===== src/rtl/apb_gpio_v2.sv =====
// rtl/apb_gpio_v2.sv - APB GPIO block with per-pin debounce and interrupt status
//
// Ports:
//   HCLK, HRESET              clock, synchronous active-high reset
//   PADDR/PWDATA/PWRITE/PSEL/PENABLE, PRDATA/PREADY/PSLVERR   APB slave
//   gpio_in                   asynchronous pad inputs
//   gpio_out, gpio_dir        pad output value and output enable (1 = drive)
//   interrupt                 level request, OR of the status register
module apb_gpio_v2 #(
    parameter int APB_ADDR_WIDTH = 12,
    parameter int NUM_GPIO       = 32,
    parameter int DEBOUNCE_W     = 8
) (
    input  logic                      HCLK,
    input  logic                      HRESET,
    input  logic [APB_ADDR_WIDTH-1:0] PADDR,
    input  logic [31:0]               PWDATA,
    input  logic                      PWRITE,
    input  logic                      PSEL,
    input  logic                      PENABLE,
    output logic [31:0]               PRDATA,
    output logic                      PREADY,
    output logic                      PSLVERR,
    input  logic [NUM_GPIO-1:0]       gpio_in,
    output logic [NUM_GPIO-1:0]       gpio_out,
    output logic [NUM_GPIO-1:0]       gpio_dir,
    output logic                      interrupt
);

    logic [NUM_GPIO-1:0]   r_dir, r_out, r_inten, r_type0, r_type1, r_stat, r_dben;
    logic [NUM_GPIO-1:0]   r_sync0, r_sync1, r_in;
    logic [DEBOUNCE_W-1:0] r_dbthr;
    logic [DEBOUNCE_W-1:0] r_cnt [NUM_GPIO];

    logic [3:0]            w_idx;
    logic                  w_err, w_wr;
    logic [NUM_GPIO-1:0]   w_wd, w_w1c, w_in_next, w_ev, w_stat_next;
    logic [DEBOUNCE_W-1:0] w_cnt_next [NUM_GPIO];
    logic                  w_unused;

    assign w_idx    = PADDR[5:2];
    assign w_err    = PSEL & PENABLE & (w_idx >= 4'hB);
    // Error accesses must not touch state, so they are excluded from the write strobe.
    assign w_wr     = PSEL & PENABLE & PWRITE & ~w_err;
    assign w_wd     = PWDATA[NUM_GPIO-1:0];
    assign w_w1c    = (w_wr && w_idx == 4'h8) ? w_wd : '0;
    assign w_unused = ^{PADDR[APB_ADDR_WIDTH-1:6], PADDR[1:0], PWDATA};

    assign PREADY    = 1'b1;
    assign PSLVERR   = w_err;
    assign gpio_out  = r_out;
    assign gpio_dir  = r_dir;
    assign interrupt = |r_stat;

    // Debounce: a pin only accepts a new synchronised level after it has
    // disagreed with the filtered value for DBTHR+1 consecutive samples.
    always_comb begin
        w_in_next = r_in;
        for (int i = 0; i < NUM_GPIO; i++) begin
            w_cnt_next[i] = '0;
            if (!r_dben[i]) begin
                w_in_next[i] = r_sync1[i];
            end else if (r_sync1[i] != r_in[i]) begin
                if (r_cnt[i] == r_dbthr) begin
                    w_in_next[i] = r_sync1[i];
                end else begin
                    w_cnt_next[i] = r_cnt[i] + 1'b1;
                end
            end
        end
    end

    // Events are judged against the value IN takes at this edge, so status
    // rises in the same cycle as the filtered input changes.
    assign w_ev = (~r_type1 & ~r_type0 &  w_in_next)
                | (~r_type1 &  r_type0 & ~w_in_next)
                | ( r_type1 & ~r_type0 &  w_in_next & ~r_in)
                | ( r_type1 &  r_type0 & ~w_in_next &  r_in);

    // Hardware set is OR-ed in after the clear, so it wins over a W1C.
    assign w_stat_next = (r_stat & ~w_w1c) | (r_inten & w_ev);

    always_ff @(posedge HCLK) begin
        if (HRESET) begin
            r_dir   <= '0;
            r_out   <= '0;
            r_inten <= '0;
            r_type0 <= '0;
            r_type1 <= '0;
            r_stat  <= '0;
            r_dben  <= '0;
            r_dbthr <= '0;
            r_sync0 <= '0;
            r_sync1 <= '0;
            r_in    <= '0;
            for (int i = 0; i < NUM_GPIO; i++) begin
                r_cnt[i] <= '0;
            end
        end else begin
            r_sync0 <= gpio_in;
            r_sync1 <= r_sync0;
            r_in    <= w_in_next;
            r_stat  <= w_stat_next;
            for (int i = 0; i < NUM_GPIO; i++) begin
                r_cnt[i] <= w_cnt_next[i];
            end
            if (w_wr) begin
                case (w_idx)
                    4'h0:    r_dir   <= w_wd;
                    4'h2:    r_out   <= w_wd;
                    4'h3:    r_out   <= r_out | w_wd;
                    4'h4:    r_out   <= r_out & ~w_wd;
                    4'h5:    r_inten <= w_wd;
                    4'h6:    r_type0 <= w_wd;
                    4'h7:    r_type1 <= w_wd;
                    4'h9:    r_dbthr <= PWDATA[DEBOUNCE_W-1:0];
                    4'hA:    r_dben  <= w_wd;
                    default: ;
                endcase
            end
        end
    end

    always_comb begin
        PRDATA = '0;
        case (w_idx)
            4'h0:    PRDATA[NUM_GPIO-1:0]   = r_dir;
            4'h1:    PRDATA[NUM_GPIO-1:0]   = r_in;
            4'h2:    PRDATA[NUM_GPIO-1:0]   = r_out;
            4'h5:    PRDATA[NUM_GPIO-1:0]   = r_inten;
            4'h6:    PRDATA[NUM_GPIO-1:0]   = r_type0;
            4'h7:    PRDATA[NUM_GPIO-1:0]   = r_type1;
            4'h8:    PRDATA[NUM_GPIO-1:0]   = r_stat;
            4'h9:    PRDATA[DEBOUNCE_W-1:0] = r_dbthr;
            4'hA:    PRDATA[NUM_GPIO-1:0]   = r_dben;
            default: PRDATA = '0;
        endcase
    end

endmodule

===== config.mk =====
export PLATFORM = ihp-sg13g2
export DESIGN_NAME = apb_gpio_v2
export DESIGN_NICKNAME = d
export VERILOG_FILES = /design/src/rtl/apb_gpio_v2.sv
export SDC_FILE = /design/constraint.sdc
export NUM_CORES = 1
export LEC_CHECK = 0
export BUFFER_PORTS_ARGS = -buffer_cell sg13g2_buf_2
export CAP_MARGIN = 20
export CORE_UTILIZATION = 40
export CTS_CLUSTER_SIZE = 6
export DETAILED_ROUTE_END_ITERATION = 6
export PLACE_DENSITY = 0.57
export SLEW_MARGIN = 5
export SYNTH_ARGS = -nofsm -noshare
export SYNTH_HDL_FRONTEND = slang
export SYNTH_SLANG_ARGS = --single-unit

===== constraint.sdc =====
create_clock -name HCLK -period 1.4 [get_ports HCLK]
set_clock_uncertainty 0.1 [all_clocks]
set_input_delay 0.21 -clock HCLK [delete_from_list [all_inputs] [get_ports HCLK]]
set_output_delay 0.21 -clock HCLK [all_outputs]
set_load 0.01 [all_outputs]

==> impl_results.md, run 1 <==
* Post-synthesis cell type count at 36
* I/O pins at 180
* Cell family with most CP delay: buffers and inverters
* PnR worst setup slack at -0.211 ns
* Clock transition at path regs at 0.03 ns
* Fin. Hold Viols at 0
* First-pass iteration count of the detailed router at 5
* Yosys reg bits at 584
* Syn Area/Cell at 17.2 um2
* # fillers at 7821
* Synthesis Warnings at 1
* Tightest Pin Transition at 0.310 ns
* Fin Setup TNS at -13.82 ns
* Global Route Usage Sum at 0.0976
* Post-synth top flop: dfrbpq_1
* Finished Layout Cells at 4585
* Largest area contributor in the synthesized netlist: dfrbpq_1
* Switch share at 0.154
* Hold/Removal Path Class: input pin to register
* Total grt overflow at 0
* CP bufs+invs at 5
* CP endpoint kind: register
* CP Class: register to register
* Max-fanout violation count at 1
* Slowest cell on crit path: mux2_2
* Internal power at 36.7 mW
* # placed instances at 4297
* Final ANT Viol Nets at 0
* Via/cell ratio at 5.53
* Site Rows at 100
* Die Width at 417 um
* Initial drt markers at 1167
* Clock Tree Root: buf_16
* Diode count at 0
* Rel. slew slack at 0.876
* Well Taps at 0
* Initial antenna violation count at 0
* CP startpoint kind: register
* Top-area cell type share of the netlist area at 0.490
* Layout area overhead at 30.6%
* FF+latch area at 28700 um2
* TritonCTS buffer count at 115
* Mux cell area share after synthesis at 0.0147
* Crit path cell chain: buf_2, buf_8, buf_16, buf_16, buf_8, xnor2_1, nand4_1, o21ai_1, mux2_2, xor2_1, a21o_1
* Mapped Cells at 3396
* Via count at 25300
* Multi-input gate area at 25100 um2
* Post-synthesis compound-gate area fraction at 0.0811
* Failing checks: max-fanout violations, negative setup slack
* Die area at 174000 um2
* RSZ-0062 raised after global routing: true
* Peak per-stage delay on the critical path at 0.23 ns
* Clock Sinks at 584
* H-tree depth at 4
* Sequential element share of the synthesized area at 0.490
* Reg power frac at 0.526
* Post-synthesis simple-gate area fraction at 0.175
* Period utilization at 1.15
* First-pass GRT wire length at 195 mm
* Synthesized-area fraction occupied by xor and xnor cells at 0.143
* Worst EP arrival at 1.75 ns
* Starting Density at 0.405
* Area of the core at 144000 um2
* Worst endpoint required time at 1.54 ns
* Drt drc at 0
* Tmin final at 1.61 ns
* Fmax at 621 MHz
* IO Port Bufs at 170
* Max Cap Violations at 0
* Post-synth top cells: dfrbpq_1 (584), nand2_1 (445), xnor2_1 (384)
* VDD IR max at 17.8 mV
* # nets final at 4653
* Largest net degree at the start of global routing at 17
* Synth top area cells: dfrbpq_1 (49%), xnor2_1 (9.6%), nand2_1 (5.5%), xor2_1 (4.8%), a21oi_1 (4.2%)
* Leak at 4840 nW
* CP max FO at 8
* Dpl hpwl at 103 mm
* P_sw at 6.68 mW
* Max Transition Viols Final at 0
* Vias in the first global route at 25400
* Power per cell area at 570 nW/um2
* Placer Congestion at 0.490
* Clock buffer depth at 3
* Pwr Total at 43.4 mW
* Total wire length at 134 mm
* Drt wl/cell at 29.1 um
* Final setup fails at 182
* Die H at 417 um
* Main combinational cell family by area after synthesis: simple AND/OR/NAND/NOR gates
* CTS tree: done
* Status: complete, but fails checks
* Clock power share at 0.442
* Worst-Skew Late Latency at 0.36 ns
* Part of the power in combinational logic at 0.031
* Synthesized cell area at 58400 um2
* Share of layout cells above drive strength 1 at 0.207
* Most common cell in the netlist: dfrbpq_1
## path summary, 6_finish.rpt
path	start	to	slack, ns	depth (start not counted)
worst max-delay path	r_dbthr[3]	r_stat[29]	-0.21	11
worst min-delay path	HRESET	r_inten[25]	0.11	3
worst max register to register	r_dbthr[3]	r_stat[29]	-0.21	11
worst min register to register	r_sync0[19]	r_sync1[19]	0.15	1
## final cells by class
| class | count | share of cell area |
|---|---|---|
| clock inverters | 1 | 0.000143 |
| repair buffers | 911 | 0.159 |
| tie cells | 585 | 0.0557 |
| clock buffers | 129 | 0.0768 |
| multi-input cells | 2342 | 0.330 |
| flip-flops and latches | 584 | 0.377 |
| inverters | 33 | 0.00236 |
## power groups by stage
stage               logic, mW  clock network [mW]  registers, mW
CTS                      1.29                19.3           22.8
finish                   1.36                19.2           22.8
global placement         1.08                   0           23.0
floorplan               0.697                   0           23.0
detailed placement       1.09                   0           23.0
global route             1.47                20.0           22.8
## tightest hold or removal path: stages
cell and delay (ns):
buf_2 0.16, buf_8 0.13, a21oi_1 0.04
## state kept, by name (all words and copies together) (netlist names)
register,count
r_type1,32
r_sync0,32
r_cnt,256
r_inten,32
r_stat,32
gpio_out,32
r_in,32
gpio_dir,32
r_sync1,32
r_dben,32
r_dbthr,8
r_type0,32
## kinds of logic after synthesis
logic type	after synthesis
compound gates	481
xor+xnor	576
buf+inv	469
flops	584
mux	44
other cells	1
simple gates	1241
## repair_timing
action | 4_1_cts | 5_1_grt
resized for setup | 216 | 278
setup endpoints to repair | 241 | 346
pin swaps | 194 | 271
hold buffers | 63 | 1
setup buffers | 81 | 51
hold endpoints to repair | 188 | 4
## placed cells by master (no fill, tap or decap), types with 119 or more instances in the layout
master    count
buf_16      184
dfrbpq_1    529
buf_2       251
nor2_2      212
xor2_1      192
tiehi       585
nand4_1     122
buf_8       127
nand2_1     445
nor2_1      119
a21oi_1     268
buf_1       378
xnor2_1     384
## routing by layer
layer   vias to the layer above  GRT usage  routed length, um
Metal1                    13300          -                  -
Metal2                    11600      0.240              71600
Metal3                      485      0.157              58200
Metal4                        4   0.000814               3710
Metal5                        -          0                 48
## through the flow
stage / hold slack, ns / instance area (um2) / utilization / setup slack [ns]
6_report: 0.114 / 76200 / 0.528 / -0.211
5_1_grt: 0.0268 / 76200 / 0.528 / -0.415
4_1_cts: 0.000670 / 74700 / 0.518 / -0.303
3_5_place_dp: 0.150 / 65600 / 0.455 / -0.334
3_3_place_gp: 0.148 / 65600 / 0.455 / -0.359
2_1_floorplan: 0.146 / 62600 / - / 0.0428
Note: power is estimated with default switching activity, not from simulation.
==> run 2: changes to the inputs <==
--- a/config.mk
+++ b/config.mk
@@ -10,6 +10,7 @@
 export CORE_UTILIZATION = 40
 export CTS_CLUSTER_SIZE = 6
 export DETAILED_ROUTE_END_ITERATION = 6
+export HOLD_SLACK_MARGIN = 0.08
 export PLACE_DENSITY = 0.57
 export SLEW_MARGIN = 5
 export SYNTH_ARGS = -nofsm -noshare
==> constraint.sdc (replaced) <==
create_clock -name HCLK -period 1.4 [get_ports HCLK]
set_clock_uncertainty 0.1 [all_clocks]
set_input_delay 0.21 -clock HCLK [delete_from_list [all_inputs] [get_ports HCLK]]
set_output_delay 0.21 -clock HCLK [all_outputs]
set_load 0.05 [all_outputs]
==> run 2 against run 1 <==
  * The run still ends with max-fanout violations, negative setup slack unresolved
  * Final area barely moved
  * Via count fell by 1.4%
  * Count of clock-buffer cells in the layout did not move
  * Critical path type unchanged
==> impl_results.md, run 2 (synthesized netlist as in run 1, its figures left out) <==
* Fin Setup TNS at -21.66 ns (-7.84 ns)
* Rel. slew slack at 0.898 (+0.0222)
* Clock buffer depth at 3 (unchanged)
* Status: complete, but fails checks
* Drt wl/cell at 28.8 um (-0.99%)
* Via/cell ratio at 5.45 (-1.3%)
* Total wire length at 132 mm (-1.1%)
* Initial drt markers at 1164 (-0.26%)
* Worst-Skew Late Latency at 0.35 ns (about the same)
* Diode count at 0 (unchanged)
* IO Port Bufs at 170 (unchanged)
* Worst endpoint required time at 1.53 ns (about the same)
* I/O pins at 180 (unchanged)
* CP max FO at 7 (-1)
* Slowest cell on crit path: mux2_2
* First-pass iteration count of the detailed router at 5 (unchanged)
* TritonCTS buffer count at 115 (unchanged)
* Placer Congestion at 0.501 (+2.3%)
* Most frequent cells in the layout: tiehi (585), dfrbpq_1 (530), nand2_1 (443)
* Clock transition at path regs at 0.02 ns (about the same)
* Max-fanout violation count at 1 (unchanged)
* Die Width at 417 um (unchanged)
* Site Rows at 100 (unchanged)
* Peak per-stage delay on the critical path at 0.23 ns (about the same)
* Period utilization at 1.18 (+0.0340)
* Max Cap Violations at 0 (unchanged)
* Largest net degree at the start of global routing at 17 (unchanged)
* CP Class: register to register
* VDD IR max at 21.2 mV (+19%)
* Dpl hpwl at 101 mm (-1.1%)
* Final ANT Viol Nets at 0 (unchanged)
* PnR worst setup slack at -0.259 ns (-0.0476 ns)
* Top reg by flops: r_cnt
* Fmax at 603 MHz (-2.9%)
* Most common cell after layout, fill and taps aside: tiehi
* Vias in the first global route at 25500 (+0.47%)
* Crit path cell chain: buf_2, buf_8, buf_2, buf_16, buf_8, xnor2_1, nand4_1, o21ai_1, mux2_2, xor2_1, a21o_1
* RSZ-0062 raised after global routing: true
* Max Transition Viols Final at 0 (unchanged)
* Power per cell area at 570 nW/um2 (about the same)
* Total grt overflow at 0 (unchanged)
* CP endpoint kind: register
* Layout area overhead at 30.6% (about the same)
* Pwr Total at 43.4 mW (about the same)
* CTS tree: done
* Starting Density at 0.405 (unchanged)
* Tightest Pin Transition at 0.255 ns (-0.0557 ns)
* Leak at 4840 nW (about the same)
* First-pass GRT wire length at 193 mm (-0.63%)
* Tmin final at 1.66 ns (+0.0476 ns)
* Initial antenna violation count at 0 (unchanged)
* Share of layout cells above drive strength 1 at 0.207 (+0.000271)
* Die H at 417 um (unchanged)
* Via count at 25000 (-1.4%)
* Clock Sinks at 584 (unchanged)
* CP startpoint kind: register
* Max reg flops at 256 (unchanged)
* Area of the core at 144000 um2 (unchanged)
* Hold/Removal Path Class: register to register
* Die area at 174000 um2 (unchanged)
* Well Taps at 0 (unchanged)
* H-tree depth at 4 (unchanged)
* Clock Tree Root: buf_16
* Global Route Usage Sum at 0.0969 (-0.000752)
* Final setup fails at 280 (+54%)
* Core Util, Final at 0.528 (about the same)
* # nets final at 4647 (-0.13%)
* Failing checks: max-fanout violations, negative setup slack
* Worst EP arrival at 1.79 ns (+0.04 ns)
* Drt drc at 0 (unchanged)
* Fin. Hold Viols at 0 (unchanged)
==> run 2: changes by cell type in the layout (fill, tap and decap cells not counted), sizes merged <==
| cell | before | now |
|---|---|---|
| buf | 976 | 969 |
| dlygate4sd3 | 64 | 65 |
==> run 2: per-layer routing <==
| metal | GRT usage | vias to the layer above | routed length [um] |
|---|---|---|---|
| Metal4 | 0.000575 | 13 | 3300 |
| Metal5 | 0.000256 | - | 141 |
| Metal1 | - | 13300 | - |
| Metal3 | 0.156 | 445 | 57000 |
| Metal2 | 0.238 | 11200 | 71600 |
==> run 2: final timing paths <==
check | from | endpoint | slack [ns] | cells past startpoint
setup reg to reg | r_dbthr[2] | r_stat[20] | -0.26 | 11
hold / removal | r_sync0[30] | r_sync1[30] | 0.15 | 1
setup / recovery | r_dbthr[2] | r_stat[20] | -0.26 | 11
hold reg to reg | r_sync0[30] | r_sync1[30] | 0.15 | 1
==> run 2: stage by stage <==
| step | setup WS (ns) | cells | hold slack, ns | cell area, um2 |
|---|---|---|---|---|
| finish | -0.259 | 4579 | 0.154 | 76200 |
| floorplan | -0.179 | 3980 | 0.146 | 62800 |
| global route | -0.364 | 4579 | 0.130 | 76200 |
| detailed placement | -0.520 | 4302 | 0.150 | 65600 |
| global placement | -0.409 | 4298 | 0.149 | 65500 |
| CTS | -0.294 | 4565 | 0.102 | 75500 |
==> run 2: area by class of cell <==
type                       instances  area (um2)
clock inverter                     1        10.9
inverter                          33         180
tie                              585        4250
clock buffer                     129        5850
sequential                       584       28700
fill                            7840       68000
multi-input combinational       2342       25100
timing repair buffer             905       12100
==> run 2: critical path: cells and delay by family (launching register included) <==
kind	cells	cell delay [ns]
buffers and inverters	5	0.42
AO/OA/AOI/OAI	2	0.28
multiplexers	1	0.23
XOR/XNOR	2	0.19
flip-flops	1	0.18
AND/OR/NAND/NOR	1	0.13
==> run 2: repair_timing <==
action	4_1_cts	5_1_grt
pin swaps	287	175
endpoints found under the setup margin	353	353
hold endpoints to repair	236	0
gates resized for setup	395	130
setup buffers	83	25
hold buffers	65	0
==> run 2: where the power goes <==
part | internal, mW | switching (mW) | total (mW)
clock | 13.3 | 5.89 | 19.2
sequential | 22.8 | 0.0641 | 22.8
combinational | 0.597 | 0.758 | 1.36
==> run 3: changes to the inputs <==
--- a/config.mk
+++ b/config.mk
@@ -5,7 +5,7 @@
 export SDC_FILE = /design/constraint.sdc
 export NUM_CORES = 1
 export LEC_CHECK = 0
-export BUFFER_PORTS_ARGS = -buffer_cell sg13g2_buf_2
+export BUFFER_PORTS_ARGS = -buffer_cell sg13g2_buf_1
 export CAP_MARGIN = 20
 export CORE_UTILIZATION = 40
 export CTS_CLUSTER_SIZE = 6
==> run 3 against run 2 <==
  * The flow still finishes with violations (max-fanout violations, negative setup slack)
  * Utilization rose by 1.0 points
  * Register-to-register slack improved by 0.04 ns
  * Routed wire length rose by 0.19%
  * Flip-flop and latch count did not move
  * Total power barely moved
  * Clock power barely moved
  * Critical path depth fell by 1
  * First-iteration DRC count rose by 1.4%
  * Via count rose by 1.3%
  * Final area rose by 1.9%
  * Sequential power barely moved
  * Critical path type unchanged
  * Critical endpoint is now r_stat[1]
==> impl_results.md, run 3 (synthesized netlist as in run 1, its figures left out) <==
* Power per cell area at 559 nW/um2 (-1.9%)
* Placer Congestion at 0.503 (+0.24%)
* Peak per-stage delay on the critical path at 0.23 ns (about the same)
* Drt wl/cell at 28.5 um (-1.3%)
* Switch share at 0.153 (-0.00109)
* IO Port Bufs at 170 (unchanged)
* Final setup fails at 234 (-16%)
* Part of the power in combinational logic at 0.032 (about the same)
* Via/cell ratio at 5.44 (-0.25%)
* TritonCTS buffer count at 115 (unchanged)
* First-pass GRT wire length at 195 mm (+0.72%)
* Global Route Usage Sum at 0.0972 (+0.000322)
* Initial drt markers at 1180 (+1.4%)
* Internal power at 36.7 mW (about the same)
* Period utilization at 1.15 (-0.0304)
* H-tree depth at 4 (unchanged)
* Top reg by flops: r_cnt
* P_sw at 6.66 mW (-0.74%)
* Max Transition Viols Final at 0 (unchanged)
* VDD IR max at 15.3 mV (-28%)
* CP Class: register to register
* Status: complete, but fails checks
* Dpl hpwl at 101 mm (about the same)
* Rel. slew slack at 0.846 (-0.0523)
* Hold/Removal Path Class: register to register
* I/O pins at 180 (unchanged)
* CTS tree: done
* Diode count at 0 (unchanged)
* Starting Density at 0.405 (unchanged)
* Max-fanout violation count at 1 (unchanged)
* Clock transition at path regs at 0.02 ns (about the same)
* Worst EP arrival at 1.75 ns (-0.04 ns)
* Final ANT Viol Nets at 0 (unchanged)
* Area of the core at 144000 um2 (unchanged)
* Die area at 174000 um2 (unchanged)
* Clock Tree Root: buf_16
* CP most frequent cell: buf_16
* Core Util, Final at 0.538 (+0.00995)
* Die Width at 417 um (unchanged)
* Reg2Reg Capture Point: r_stat[1]
* Clock power share at 0.442 (about the same)
* Worst setup path endpoint: r_stat[1]
* Leak at 4780 nW (-1.2%)
* Drt drc at 0 (unchanged)
* Setup crit start: r_dbthr[7]
* Reg-to-reg startpoint: r_dbthr[7]
* RSZ-0062 raised after global routing: true
* Fin. Hold Viols at 0 (unchanged)
* Tightest Pin Transition at 0.386 ns (+0.131 ns)
* Tmin final at 1.62 ns (-0.0425 ns)
* CP startpoint kind: register
* Total grt overflow at 0 (unchanged)
* # nets final at 4717 (+1.5%)
* Clock buffer depth at 3 (unchanged)
* Site Rows at 100 (unchanged)
* Crit path cell chain: buf_16, buf_16, buf_16, xnor2_1, nand4_1, o21ai_1, buf_2, mux2_2, xor2_1, a21o_1
* Clock Sinks at 584 (unchanged)
* Pwr Total at 43.4 mW (about the same)
* Worst endpoint required time at 1.54 ns (about the same)
* Most frequent cells in the layout: tiehi (585), dfrbpq_1 (520), buf_1 (520)
* Most common cell after layout, fill and taps aside: tiehi
* Well Taps at 0 (unchanged)
* CP max FO at 5 (-2)
* Failing checks: max-fanout violations, negative setup slack
* Share of layout cells above drive strength 1 at 0.192 (-0.0154)
* Worst reg-to-reg setup slack at -0.22 ns (+0.04 ns)
* Fmax at 619 MHz (+2.6%)
* First-pass iteration count of the detailed router at 5 (unchanged)
* Total wire length at 132 mm (+0.19%)
* Reg power frac at 0.526 (about the same)
* Reg2Reg Depth at 10 (-1)
* Via count at 25300 (+1.3%)
* Max reg flops at 256 (unchanged)
* CP endpoint kind: register
* Initial antenna violation count at 0 (unchanged)
* Largest net degree at the start of global routing at 17 (unchanged)
* Die H at 417 um (unchanged)
* Max Cap Violations at 0 (unchanged)
* Worst-Skew Late Latency at 0.35 ns (about the same)
* Vias in the first global route at 25800 (+1.1%)
* Layout area overhead at 33.1%
* PnR worst setup slack at -0.216 ns (+0.0425 ns)
* Slowest cell on crit path: dfrbpq_2
-- run 3: cell count changes in the layout (fill, tap and decap cells not counted), moves of 10 or more --
cell	change
buf_4	-13
buf_2	-122
dfrbpq_1	-10
buf_8	+40
dfrbpq_2	+10
nor2_1	-13
nor2_2	+13
buf_1	+152
buf_16	+13
-- run 3: repair_timing --
| action | 4_1_cts | 5_1_grt |
|---|---|---|
| resized for setup | 329 | 228 |
| hold buffers | 65 | 0 |
| setup buffers | 105 | 44 |
| setup endpoints to repair | 338 | 361 |
| pin swaps | 236 | 283 |
| hold endpoints to repair | 211 | 0 |
-- run 3: metal layers --
layer,vias up,share of wire,wire length [um],GRT usage
Metal5,-,0.0024,312,0.000708
Metal4,14,0.029,3860,0.00124
Metal3,543,0.42,56100,0.153
Metal2,11300,0.54,72000,0.242
Metal1,13400,-,-,-
-- run 3: critical path, delay by kind of cell (launching register included) --
kind	cells	cell delay (ns)
simple gates	1	0.15
mux	1	0.20
compound gates	2	0.25
flops	1	0.23
buf+inv	4	0.39
xor+xnor	2	0.19
-- run 3: per-stage QoR --
stage	hold WS (ns)	setup TNS (ns)	setup slack, ns	instances	area, um2
after global placement	0.148	-78.93	-0.408	4338	66500
after detailed placement	0.148	-85.19	-0.431	4338	66500
after floorplan	0.146	-3.50	-0.179	3980	62800
final	0.154	-15.80	-0.216	4649	77700
after CTS	0.154	-18.63	-0.261	4619	76400
after global routing	0.158	-46.41	-0.320	4649	77700
-- run 3: layout make-up --
cell class / instances / area, um2
clock buffers: 129 / 5850
clock inverters: 1 / 10.9
fillers: 7766 / 66600
inverters: 33 / 180
multi-input cells: 2342 / 25200
flip-flops and latches: 584 / 28700
tie cells: 585 / 4250
repair buffers: 975 / 13500
-- run 3: power by group through the flow --
stage / Combinational, mW / Sequential [mW] / Clock (mW)
6_report: 1.40 / 22.8 / 19.2
5_1_grt: 1.51 / 22.8 / 20.0
4_1_cts: 1.33 / 22.8 / 19.3
3_5_place_dp: 1.10 / 23.0 / 0
3_3_place_gp: 1.10 / 23.0 / 0
2_1_floorplan: 0.731 / 23.0 / 0
-- run 3: how the worst min path moves through the flow --
stage | startpoint | slack (ns) | endpoint | cells past startpoint
finish | r_sync0[17] | 0.15 | r_sync1[17] | 1
global route | r_sync0[17] | 0.16 | r_sync1[17] | 1
CTS | r_sync0[17] | 0.15 | r_sync1[17] | 1
detailed placement | r_sync0[17] | 0.15 | r_sync1[17] | 1
global placement | r_sync0[17] | 0.15 | r_sync1[17] | 1
floorplan | r_sync0[0] | 0.15 | r_sync1[0] | 1
